--- src/rtl/multicycle_control_pkg.sv ---
// Shared definitions for the multicycle RISC-V control unit: state encoding,
// opcode constants, datapath select codes and the per-state control word.
package riscv_ctrl_pkg;

  typedef enum logic [3:0] {
    S_FETCH    = 4'd0,
    S_DECODE   = 4'd1,
    S_MEMADR   = 4'd2,
    S_MEMREAD  = 4'd3,
    S_MEMWB    = 4'd4,
    S_MEMWRITE = 4'd5,
    S_EXECR    = 4'd6,
    S_EXECI    = 4'd7,
    S_ALUWB    = 4'd8,
    S_BRANCH   = 4'd9,
    S_JALADR   = 4'd10,
    S_JUMP     = 4'd11,
    S_UEXEC    = 4'd12,
    S_TRAP     = 4'd13
  } state_t;

  // Opcodes
  localparam logic [6:0] OP_LOAD   = 7'b0000011;
  localparam logic [6:0] OP_STORE  = 7'b0100011;
  localparam logic [6:0] OP_RTYPE  = 7'b0110011;
  localparam logic [6:0] OP_ITYPE  = 7'b0010011;
  localparam logic [6:0] OP_BRANCH = 7'b1100011;
  localparam logic [6:0] OP_JAL    = 7'b1101111;
  localparam logic [6:0] OP_JALR   = 7'b1100111;
  localparam logic [6:0] OP_LUI    = 7'b0110111;
  localparam logic [6:0] OP_AUIPC  = 7'b0010111;

  // result_src codes
  localparam logic [1:0] RES_ALUOUT    = 2'b00;
  localparam logic [1:0] RES_DATA      = 2'b01;
  localparam logic [1:0] RES_ALURESULT = 2'b10;

  // alu_src_a codes
  localparam logic [1:0] SRCA_PC    = 2'b00;
  localparam logic [1:0] SRCA_OLDPC = 2'b01;
  localparam logic [1:0] SRCA_RS1   = 2'b10;
  localparam logic [1:0] SRCA_ZERO  = 2'b11;

  // alu_src_b codes
  localparam logic [1:0] SRCB_RS2  = 2'b00;
  localparam logic [1:0] SRCB_IMM  = 2'b01;
  localparam logic [1:0] SRCB_FOUR = 2'b10;

  // alu_op codes
  localparam logic [1:0] ALU_ADD    = 2'b00;
  localparam logic [1:0] ALU_BRANCH = 2'b01;
  localparam logic [1:0] ALU_RTYPE  = 2'b10;
  localparam logic [1:0] ALU_ITYPE  = 2'b11;

  // imm_src codes
  localparam logic [2:0] IMM_I = 3'b000;
  localparam logic [2:0] IMM_S = 3'b001;
  localparam logic [2:0] IMM_B = 3'b010;
  localparam logic [2:0] IMM_J = 3'b011;
  localparam logic [2:0] IMM_U = 3'b100;

  typedef enum logic [3:0] {
    CLS_LOAD,
    CLS_STORE,
    CLS_RTYPE,
    CLS_ITYPE,
    CLS_BRANCH,
    CLS_JAL,
    CLS_JALR,
    CLS_UPPER,
    CLS_ILLEGAL
  } op_class_t;

  // Moore part of the control outputs. fetch/branch mark the two states whose
  // pc_write/ir_write are additionally gated by live inputs.
  typedef struct packed {
    logic       fetch;
    logic       branch;
    logic       pc_write;
    logic       adr_src;
    logic       mem_read;
    logic       mem_write;
    logic       reg_write;
    logic       illegal;
    logic [1:0] result_src;
    logic [1:0] alu_src_a;
    logic [1:0] alu_src_b;
    logic [1:0] alu_op;
  } ctrl_word_t;

  // Control word for a given state; op_b5 distinguishes lui (1) from auipc (0).
  function automatic ctrl_word_t ctrl_decode(state_t s, logic op_b5);
    ctrl_word_t c;
    c = '0;
    case (s)
      S_FETCH: begin
        c.fetch      = 1'b1;
        c.mem_read   = 1'b1;
        c.alu_src_a  = SRCA_PC;
        c.alu_src_b  = SRCB_FOUR;
        c.alu_op     = ALU_ADD;
        c.result_src = RES_ALURESULT;
      end
      S_DECODE: begin
        c.alu_src_a = SRCA_OLDPC;
        c.alu_src_b = SRCB_IMM;
        c.alu_op    = ALU_ADD;
      end
      S_MEMADR: begin
        c.alu_src_a = SRCA_RS1;
        c.alu_src_b = SRCB_IMM;
        c.alu_op    = ALU_ADD;
      end
      S_MEMREAD: begin
        c.adr_src    = 1'b1;
        c.mem_read   = 1'b1;
        c.result_src = RES_ALUOUT;
      end
      S_MEMWB: begin
        c.result_src = RES_DATA;
        c.reg_write  = 1'b1;
      end
      S_MEMWRITE: begin
        c.adr_src    = 1'b1;
        c.mem_write  = 1'b1;
        c.result_src = RES_ALUOUT;
      end
      S_EXECR: begin
        c.alu_src_a = SRCA_RS1;
        c.alu_src_b = SRCB_RS2;
        c.alu_op    = ALU_RTYPE;
      end
      S_EXECI: begin
        c.alu_src_a = SRCA_RS1;
        c.alu_src_b = SRCB_IMM;
        c.alu_op    = ALU_ITYPE;
      end
      S_ALUWB: begin
        c.result_src = RES_ALUOUT;
        c.reg_write  = 1'b1;
      end
      S_BRANCH: begin
        c.branch     = 1'b1;
        c.alu_src_a  = SRCA_RS1;
        c.alu_src_b  = SRCB_RS2;
        c.alu_op     = ALU_BRANCH;
        c.result_src = RES_ALUOUT;
      end
      S_JALADR: begin
        c.alu_src_a = SRCA_RS1;
        c.alu_src_b = SRCB_IMM;
        c.alu_op    = ALU_ADD;
      end
      S_JUMP: begin
        c.result_src = RES_ALUOUT;
        c.pc_write   = 1'b1;
        c.alu_src_a  = SRCA_OLDPC;
        c.alu_src_b  = SRCB_FOUR;
        c.alu_op     = ALU_ADD;
      end
      S_UEXEC: begin
        c.alu_src_a = op_b5 ? SRCA_ZERO : SRCA_OLDPC;
        c.alu_src_b = SRCB_IMM;
        c.alu_op    = ALU_ADD;
      end
      S_TRAP: begin
        c.illegal = 1'b1;
      end
      default: c = '0;
    endcase
    return c;
  endfunction

endpackage

--- src/rtl/multicycle_control_if.sv ---
// Bundle of the instruction/handshake inputs and control outputs of the
// multicycle control unit. slave = control unit, master = datapath side.
interface multicycle_control_if;
  logic [6:0] op;
  logic [2:0] funct3;
  logic       zero;
  logic       mem_ready;

  logic       pc_write;
  logic       adr_src;
  logic       ir_write;
  logic       mem_read;
  logic       mem_write;
  logic       reg_write;
  logic       illegal;
  logic [1:0] result_src;
  logic [1:0] alu_src_a;
  logic [1:0] alu_src_b;
  logic [1:0] alu_op;
  logic [2:0] imm_src;
  logic [3:0] state_o;

  modport slave (
    input  op, funct3, zero, mem_ready,
    output pc_write, adr_src, ir_write, mem_read, mem_write, reg_write,
           illegal, result_src, alu_src_a, alu_src_b, alu_op, imm_src, state_o
  );

  modport master (
    output op, funct3, zero, mem_ready,
    input  pc_write, adr_src, ir_write, mem_read, mem_write, reg_write,
           illegal, result_src, alu_src_a, alu_src_b, alu_op, imm_src, state_o
  );
endinterface

--- src/rtl/multicycle_control_opdec.sv ---
// Opcode decoder: instruction class for the FSM and immediate format for the
// immediate generator. Disabled instruction groups decode as illegal.
module ctrl_opdec
  import riscv_ctrl_pkg::*;
#(
  parameter int unsigned EN_JUMP  = 1,
  parameter int unsigned EN_UPPER = 1
) (
  input  logic [6:0] op,
  output op_class_t  op_class,
  output logic [2:0] imm_src
);

  // Classify the opcode; the immediate format follows the opcode alone.
  always_comb begin
    op_class = CLS_ILLEGAL;
    imm_src  = IMM_I;
    case (op)
      OP_LOAD: begin
        op_class = CLS_LOAD;
        imm_src  = IMM_I;
      end
      OP_STORE: begin
        op_class = CLS_STORE;
        imm_src  = IMM_S;
      end
      OP_RTYPE: begin
        op_class = CLS_RTYPE;
      end
      OP_ITYPE: begin
        op_class = CLS_ITYPE;
        imm_src  = IMM_I;
      end
      OP_BRANCH: begin
        op_class = CLS_BRANCH;
        imm_src  = IMM_B;
      end
      OP_JAL: begin
        imm_src = IMM_J;
        if (EN_JUMP != 0) op_class = CLS_JAL;
      end
      OP_JALR: begin
        imm_src = IMM_I;
        if (EN_JUMP != 0) op_class = CLS_JALR;
      end
      OP_LUI, OP_AUIPC: begin
        imm_src = IMM_U;
        if (EN_UPPER != 0) op_class = CLS_UPPER;
      end
      default: begin
        op_class = CLS_ILLEGAL;
        imm_src  = IMM_I;
      end
    endcase
  end

endmodule

--- src/rtl/multicycle_control.sv ---
// Multicycle RISC-V control FSM. Select outputs and the Moore strobes are
// registered from the next state; pc_write/ir_write pick up mem_ready in
// FETCH and the branch outcome in BRANCH, and every strobe is forced low
// while reset is held.
module multicycle_control
  import riscv_ctrl_pkg::*;
#(
  parameter int unsigned EN_JUMP  = 1,
  parameter int unsigned EN_UPPER = 1
) (
  input  logic                  clk,
  input  logic                  rst,
  multicycle_control_if.slave   bus
);

  op_class_t  op_class;
  logic [2:0] imm_src;

  state_t     state_q, state_d;
  ctrl_word_t ctrl_q, ctrl_d;

  ctrl_opdec #(
    .EN_JUMP  (EN_JUMP),
    .EN_UPPER (EN_UPPER)
  ) u_opdec (
    .op       (bus.op),
    .op_class (op_class),
    .imm_src  (imm_src)
  );

  // Next-state selection and the control word of the state being entered.
  always_comb begin
    state_d = state_q;
    case (state_q)
      S_FETCH:    if (bus.mem_ready) state_d = S_DECODE;
      S_DECODE: begin
        case (op_class)
          CLS_LOAD,
          CLS_STORE:  state_d = S_MEMADR;
          CLS_RTYPE:  state_d = S_EXECR;
          CLS_ITYPE:  state_d = S_EXECI;
          CLS_BRANCH: state_d = S_BRANCH;
          CLS_JAL:    state_d = S_JUMP;
          CLS_JALR:   state_d = S_JALADR;
          CLS_UPPER:  state_d = S_UEXEC;
          default:    state_d = S_TRAP;
        endcase
      end
      S_MEMADR:   state_d = bus.op[5] ? S_MEMWRITE : S_MEMREAD;
      S_MEMREAD:  if (bus.mem_ready) state_d = S_MEMWB;
      S_MEMWB:    state_d = S_FETCH;
      S_MEMWRITE: if (bus.mem_ready) state_d = S_FETCH;
      S_EXECR:    state_d = S_ALUWB;
      S_EXECI:    state_d = S_ALUWB;
      S_ALUWB:    state_d = S_FETCH;
      S_BRANCH:   state_d = S_FETCH;
      S_JALADR:   state_d = S_JUMP;
      S_JUMP:     state_d = S_ALUWB;
      S_UEXEC:    state_d = S_ALUWB;
      S_TRAP:     state_d = S_TRAP;
      default:    state_d = S_FETCH;
    endcase
    ctrl_d = ctrl_decode(state_d, bus.op[5]);
  end

  // State register and registered control word; reset lands in FETCH.
  always_ff @(posedge clk) begin
    if (!rst) begin
      state_q <= S_FETCH;
      ctrl_q  <= ctrl_decode(S_FETCH, 1'b0);
    end else begin
      state_q <= state_d;
      ctrl_q  <= ctrl_d;
    end
  end

  assign bus.pc_write   = rst & (ctrl_q.pc_write
                               | (ctrl_q.fetch  & bus.mem_ready)
                               | (ctrl_q.branch & (bus.zero ^ bus.funct3[0])));
  assign bus.ir_write   = rst & ctrl_q.fetch & bus.mem_ready;
  assign bus.mem_read   = rst & ctrl_q.mem_read;
  assign bus.mem_write  = rst & ctrl_q.mem_write;
  assign bus.reg_write  = rst & ctrl_q.reg_write;
  assign bus.illegal    = rst & ctrl_q.illegal;
  assign bus.adr_src    = ctrl_q.adr_src;
  assign bus.result_src = ctrl_q.result_src;
  assign bus.alu_src_a  = ctrl_q.alu_src_a;
  assign bus.alu_src_b  = ctrl_q.alu_src_b;
  assign bus.alu_op     = ctrl_q.alu_op;
  assign bus.imm_src    = imm_src;
  assign bus.state_o    = state_q;

endmodule

--- src/flat_wrapper.sv ---
// flat-port wrapper written by rule: the top's interface ports become plain ports
module multicycle_control_flat import riscv_ctrl_pkg::*;
#(
  parameter int unsigned EN_JUMP  = 1,
  parameter int unsigned EN_UPPER = 1
)
  (clk, rst, bus_op, bus_funct3, bus_zero, bus_mem_ready, bus_pc_write, bus_adr_src, bus_ir_write, bus_mem_read, bus_mem_write, bus_reg_write, bus_illegal, bus_result_src, bus_alu_src_a, bus_alu_src_b, bus_alu_op, bus_imm_src, bus_state_o);
  multicycle_control_if bus_i ();
  input  logic clk;
  input  logic rst;
  input wire logic [$bits(bus_i.op)-1:0] bus_op;
  input wire logic [$bits(bus_i.funct3)-1:0] bus_funct3;
  input wire logic [$bits(bus_i.zero)-1:0] bus_zero;
  input wire logic [$bits(bus_i.mem_ready)-1:0] bus_mem_ready;
  output wire logic [$bits(bus_i.pc_write)-1:0] bus_pc_write;
  output wire logic [$bits(bus_i.adr_src)-1:0] bus_adr_src;
  output wire logic [$bits(bus_i.ir_write)-1:0] bus_ir_write;
  output wire logic [$bits(bus_i.mem_read)-1:0] bus_mem_read;
  output wire logic [$bits(bus_i.mem_write)-1:0] bus_mem_write;
  output wire logic [$bits(bus_i.reg_write)-1:0] bus_reg_write;
  output wire logic [$bits(bus_i.illegal)-1:0] bus_illegal;
  output wire logic [$bits(bus_i.result_src)-1:0] bus_result_src;
  output wire logic [$bits(bus_i.alu_src_a)-1:0] bus_alu_src_a;
  output wire logic [$bits(bus_i.alu_src_b)-1:0] bus_alu_src_b;
  output wire logic [$bits(bus_i.alu_op)-1:0] bus_alu_op;
  output wire logic [$bits(bus_i.imm_src)-1:0] bus_imm_src;
  output wire logic [$bits(bus_i.state_o)-1:0] bus_state_o;
  assign bus_i.op = bus_op;
  assign bus_i.funct3 = bus_funct3;
  assign bus_i.zero = bus_zero;
  assign bus_i.mem_ready = bus_mem_ready;
  assign bus_pc_write = bus_i.pc_write;
  assign bus_adr_src = bus_i.adr_src;
  assign bus_ir_write = bus_i.ir_write;
  assign bus_mem_read = bus_i.mem_read;
  assign bus_mem_write = bus_i.mem_write;
  assign bus_reg_write = bus_i.reg_write;
  assign bus_illegal = bus_i.illegal;
  assign bus_result_src = bus_i.result_src;
  assign bus_alu_src_a = bus_i.alu_src_a;
  assign bus_alu_src_b = bus_i.alu_src_b;
  assign bus_alu_op = bus_i.alu_op;
  assign bus_imm_src = bus_i.imm_src;
  assign bus_state_o = bus_i.state_o;
  multicycle_control #(.EN_JUMP(EN_JUMP), .EN_UPPER(EN_UPPER)) u_core (.clk(clk), .rst(rst), .bus(bus_i));
endmodule
--- config.mk ---
export PLATFORM = ihp-sg13g2
export DESIGN_NAME = multicycle_control_flat
export DESIGN_NICKNAME = d
export VERILOG_FILES = /design/src/rtl/multicycle_control_pkg.sv /design/src/rtl/multicycle_control_if.sv /design/src/rtl/multicycle_control_opdec.sv /design/src/rtl/multicycle_control.sv /design/src/flat_wrapper.sv
export SDC_FILE = /design/constraint.sdc
export NUM_CORES = 1
export LEC_CHECK = 0
export BUFFER_PORTS_ARGS = -buffer_cell sg13g2_buf_4
export CAP_MARGIN = 10
export CORE_MARGIN = 30
export CORE_UTILIZATION = 58
export DETAILED_ROUTE_END_ITERATION = 10
export GPL_TIMING_DRIVEN = 0
export PLACE_DENSITY = 0.87
export REMOVE_ABC_BUFFERS = 1
export SYNTH_ARGS = -nofsm -noshare
export SYNTH_HDL_FRONTEND = slang
export SYNTH_SLANG_ARGS = --single-unit
export TNS_END_PERCENT = 100
--- constraint.sdc ---
create_clock -name clk -period 3.9 [get_ports clk]
set_clock_uncertainty 0.15 [all_clocks]
set_input_delay 0.195 -clock clk [delete_from_list [all_inputs] [get_ports clk]]
set_output_delay 0.195 -clock clk [all_outputs]
set_load 0.05 [all_outputs]
# After elaboration in Yosys (flattened, before gate mapping)
# Memories as Yosys holds them, arrays and structs flattened.
# Cells that the tools add are included.
[classes]
eq_ne = 32
muxes = 19
n_bitwise = 12
reduce_logical = 8
[ops]
columns = ["operator", "n"]
rows = [
  ["$pmux 4 s8", 2],
  ["$pmux 6 s8", 1],
  ["$eq 4x4->1 const B", 10],
  ["$eq 4x3->1 const B", 7],
  ["$eq 7x6->1 const B", 3],
  ["$eq 7x7->1 const B", 3],
  ["$eq 4x2->1 const B", 4],
  ["$mux 4", 4],
  ["$eq 7x5->1 const B", 2],
  ["$pmux 3 s4", 1],
  ["$reduce_or 2->1", 5],
  ["$and 1x1->1", 9],
  ["$eq 4x1->1 const B", 2],
  ["$logic_not 4->1", 2],
  ["$mux 1", 8],
  ["$eq 7x2->1 const B", 1],
  ["$pmux 2 s2", 1],
  ["$reduce_or 4->1", 1],
  ["$mux 3", 1],
  ["$mux 2", 1],
  ["$or 1x1->1", 2],
  ["$xor 1x1->1", 1],
]
[word_totals]
reg_bits = 20
romBits = 32
out_inout_bits = 22
word_cells = 85
mem_count = 1
[memory_table]
columns = ["name", "depth", "word_bits", "rd", "rd_clocked_by_memory_dff", "wr", "line_no", "rtl"]
rows = [
  ["(name not given)", 8, 4, 1, 0, 0, "multicycle_control.sv:37", "case (op_class)"],
]

# Logic depth before layout (Yosys ltp)
# An unclocked memory read counts as a cell.
[logic_depth]
ltp_word = 9
ltp_mapped = 9
ltp_nobuf = 7

# By module
# Synthesis repeated with hierarchy kept, for this count alone.
[unflattened]
cells_unflattened = 174
area_unflattened_um2 = 2391.1
[modules_own_cells]
columns = ["module", "n_inst", "cells_per_inst", "area_per_inst_um2", "seq_area_each_um2"]
rows = [
  ["multicycle_control", 1, 141, 2079.1, 930.8],
  ["ctrl_opdec", 1, 33, 312.0, 0.0],
]

# Worst setup path before layout
# No wires, ideal clock.
[synth_path]
kind = "reg2reg"
start = "register u_core.state_q[1] (netlist: u_core.bus.state_o[1])"
end = "register u_core.ctrl_q, in the netlist u_core.bus.alu_src_a[0]"
setup_ns = 0.117
t_arrival_ns = 1.269
required_time_ns = 3.633
slack_ns = 2.365
stages_incl_launch_ff = 10
n_path_buf = 2
period_less_slack_ns = 1.535
cell_sequence = "dfrbpq_1 > buf_8 > inv_1 > nand2_1 > o21ai_1 > a221oi_1 > buf_2 > nand3b_1 > nand2b_1 > a21o_1"
[synth_via]
elab_chain_len = 6
word_cells_on_any_way = 27
[synth_rtl]
columns = ["item", "line_no", "rtl"]
rows = [
  ["from (decl)", "multicycle_control.sv:19", "state_t state_q, state_d;"],
  ["from (signal assigned)", "multicycle_control.sv:72", "state_q <= state_d;"],
  ["$eq 4x3->1 / $eq 4x4->1 (equally long branches)", "multicycle_control.sv:34", "case (state_q)"],
  ["$reduce_or 4->1 (no line)", "--", ""],
  ["$pmux 4 s8 (*)", "multicycle_control.sv:34", ""],
  ["$eq 4x2->1 / $eq 4x4->1 (equally long branches)", "multicycle_control_pkg.sv:95", "case (s)"],
  ["$reduce_or 2->1 (no line)", "--", ""],
  ["$pmux 6 s8 (*)", "multicycle_control_pkg.sv:95", ""],
  ["to (signal assigned)", "multicycle_control.sv:70", "ctrl_q <= ctrl_decode(S_FETCH, 1'b0);"],
  ["to (signal assigned)", "multicycle_control.sv:73", "ctrl_q <= ctrl_d;"],
  ["to (decl)", "multicycle_control.sv:20", "ctrl_word_t ctrl_q, ctrl_d;"],
]
# Every way passes the cells marked *; elsewhere a longest branch is shown, timed or not.
# A chain may end at the register's enable or synchronous reset.

# Worst setup path in the final report
[layout_path]
start = "register u_core.state_q[2] (netlist: u_core.bus.state_o[2])"
end = "register u_core.ctrl_q, in the netlist u_core.bus.alu_src_b[1]"
# The elaborated chain is that of the path after synthesis.

==> results.yml <==
status:
  status: "finished clean"
placement:
  placed_cell_area_um2: 2850
  dp_hpwl_mm: 4.29
  dp_slack_ns: 2.24
  portBuffers: 33
  gp_congestion: 0.500
synth:
  synth.top_cell.area_share: 0.406
  synth_cell_type_count: 34
  synth_ff_type: "dfrbpq_1"
  syn_inst: 160
  synth_area_um2: 2300
  synth_seq_area_share: 0.406
  synth.avg_cell_area_um2: 14.3
  yosys.area.top_type: "dfrbpq_1"
  synthTopCellsByArea: "dfrbpq_1 41%, nor2_1 5.1%, nand2_1 4.4%"
  ys_ff_latch: 19
  yosysWarnings: 1
cts:
  htreeDepth: 2
  cts_root_buf: "buf_2"
  cts_buffers: 5
  cts_max_path_buffers: 2
  cts-resized-gates: 0
  cts_hold_buf: 0
  cts_setup_buffers: 0
  cts_tree: "built"
  cts.sinks: 19
  clk_pin_slew_ns: 0.06
  clock_latency_ns: 0.20
critical_path:
  cp_slowest_cell: "o21ai_1"
  worst-path-buf-inv: 2
  cp.arrival_ns: 1.63
  critPathCaptureType: "register"
  rr_worst_depth: 8
  reg2reg_slack_ns: 2.19
  critPathKind: "register to register"
  cp_cell_sequence: "buf_1, nor2_1, nand2_1, o21ai_1, inv_1, nand2_1, mux2_1, o21ai_1"
  critPathTopFamily: "simple AND/OR/NAND/NOR gates"
  start_kind: "register"
  crit_cells: 8
  reg2reg_from: "u_core.bus.state_o[2]"
  endpoint: "u_core.bus.alu_src_b[1]"
  critPathMaxFanout: 8
  slowest_delay_ns: 0.31
  startpoint: "u_core.bus.state_o[2]"
  cp.required_ns: 3.82
  r2r_end: "u_core.bus.alu_src_b[1]"
global_route:
  grt_max_degree: 9
  grt_overflow: 0
  metal3_usage: 0.0619
  use_metal2: 0.138
  grt_pass1_vias: 1192
  antenna_found_initial: 0
  top_usage_layer: "Metal2"
  grt_pass1_wl_mm: 8.06
  globalRouteTotalUtil: 0.0476
  metal4_usage: 0
route:
  drc: 0
  drt_iter0_markers: 159
  drt-pass1-iter-count: 4
  drtAntennaViolNets: 0
  wl_mm: 5.06
  via_count: 1236
  wl_per_cell_um: 23.3
  viasPerCell: 5.70
floorplan:
  die_width_um: 123
  io_pins: 36
  rows: 16
  taps: 0
  initial_utilization: 0.608
  die_h_um: 123
  die_area_um2: 15100
  core_um2: 3770
power_and_ir_drop:
  ir_drop_mv: 1.74
  fin_total_pwr_mw: 0.591
  leakagePower_nw: 74.3
  power.density_nw_per_um2: 204
cells_and_area:
  synthToLayoutAreaGrowth_pct: 26.5
  final_layout_size_suffix_gt1_frac: 0.203
  nFillCells: 166
  final_area_um2: 2900
  nets: 232
  diodes: 0
timing:
  fin_setup_tns_ns: 0
  fin_ws_ns: 2.19
  slew_headroom: 0.870
  drv_fanout: 0
  drv_slew: 0
  fmax_mhz: 584
  worst_hold_slack_ns: 0.139
  worst_slew_pin_slew_ns: 0.325
  setup_viol: 0
  finalCriticalPeriod_ns: 1.71
  grt_setup_unrepaired: "no"
  timing.final.crit_share: 0.439
  finalHoldViolCount: 0
hold_path:
  hp-class: "primary input to register"
job:
  drv_cap: 0
==> registers in the layout (all words and copies together), names as in the netlist <==
signal	cells
u_core.bus.state_o	4
u_core.bus.alu_op	2
u_core.ctrl_q	6
u_core.bus.alu_src_b	2
u_core.bus.alu_src_a	2
u_core.bus.result_src	2
u_core.bus.adr_src	1
==> cells in the final DEF (no fill, tap or decap) <==
master,instances
a221oi_1,3
nand3_1,7
a22oi_1,2
o21ai_1,8
nand2_1,14
a21o_1,3
or3_1,2
and4_1,2
mux2_1,2
nor3_2,1
a21oi_1,9
and3_1,2
or2_2,1
and2_1,6
nor4_1,1
nand2_2,2
nand3b_1,5
xor2_1,3
buf_1,17
nor3_1,8
tiehi,19
dfrbpq_1,19
a21oi_2,1
inv_1,10
or2_1,2
buf_2,5
nand2b_1,7
buf_4,33
or4_1,1
xnor2_1,1
nor4_2,1
nor2b_1,4
nor2_1,16
==> metal layers <==
layer   wire (um)  vias to the layer above  share of wire
Metal1          -                      642              -
Metal2       2940                      520           0.58
Metal3       1820                       74           0.36
Metal4        304                        0          0.060
Metal5          0                        -              0
==> tightest hold or removal path, stage by stage <==
cell	delay, ns
buf_4	0.08
nand2_1	0.04
nor3_1	0.04
nor3_2	0.06
nor2_1	0.04
==> cells in the mapped netlist (2+ instances only) <==
library cell,count
and2_1,6
buf_4,2
xor2_1,3
or2_1,2
nand2_2,2
buf_8,2
o21ai_1,8
dfrbpq_1,19
a22oi_1,2
inv_1,9
mux2_1,2
a21o_1,3
and4_1,2
a221oi_1,3
nand2b_1,7
buf_2,3
nand2_1,14
buf_1,10
nand3_1,7
or3_1,2
a21oi_1,9
nor2_1,16
nor2b_1,4
and3_1,2
nand3b_1,5
nor3_1,8
==> metrics by stage <==
stage / cells / util
final: 217 / 0.769
after global routing: 217 / 0.769
after CTS: 217 / 0.769
after detailed placement: 211 / 0.756
after global placement: 194 / 0.723
after floorplan: 161 / -
==> cell type report <==
class	instances	area [um2]	share of cell area
flip-flops and latches	19	931	0.321
repair buffers	50	602	0.208
inverters	9	49.0	0.0169
clock buffers	5	45.4	0.0156
multi-input cells	114	1130	0.390
tie cells	19	138	0.0475
clock inverters	1	5.44	0.00188
==> power by group <==
group          switching (mW)  internal (mW)
clock network          0.0414         0.0263
logic                   0.139         0.0797
registers             0.00653          0.298
total                   0.187          0.404
==> cells by family (layout without fill, tap and decap cells) <==
logic type      after synthesis  in the layout  synth area share
xor+xnor                      4              4            0.0253
buf+inv                      26             65            0.0980
mux                           2              2            0.0158
flops                        19             19             0.406
compound gates               26             26             0.119
simple gates                 82             82             0.334
other cells                   1             19           0.00316
==> worst min path at each step <==
stage	startpoint	to	slack [ns]	depth (start not counted)
2_1_floorplan	rst	u_core.bus.alu_src_b[1]	0.11	1
3_3_place_gp	rst	u_core.bus.alu_src_b[1]	0.25	2
3_5_place_dp	u_core.bus.state_o[0]	u_core.bus.result_src[0]	0.24	3
4_1_cts	bus_op[5]	u_core.bus.alu_src_a[1]	0.13	5
5_1_grt	bus_op[5]	u_core.bus.alu_src_a[1]	0.13	5
6_report	bus_op[5]	u_core.bus.alu_src_a[1]	0.14	5
Note: power is estimated with default switching activity, not from simulation.
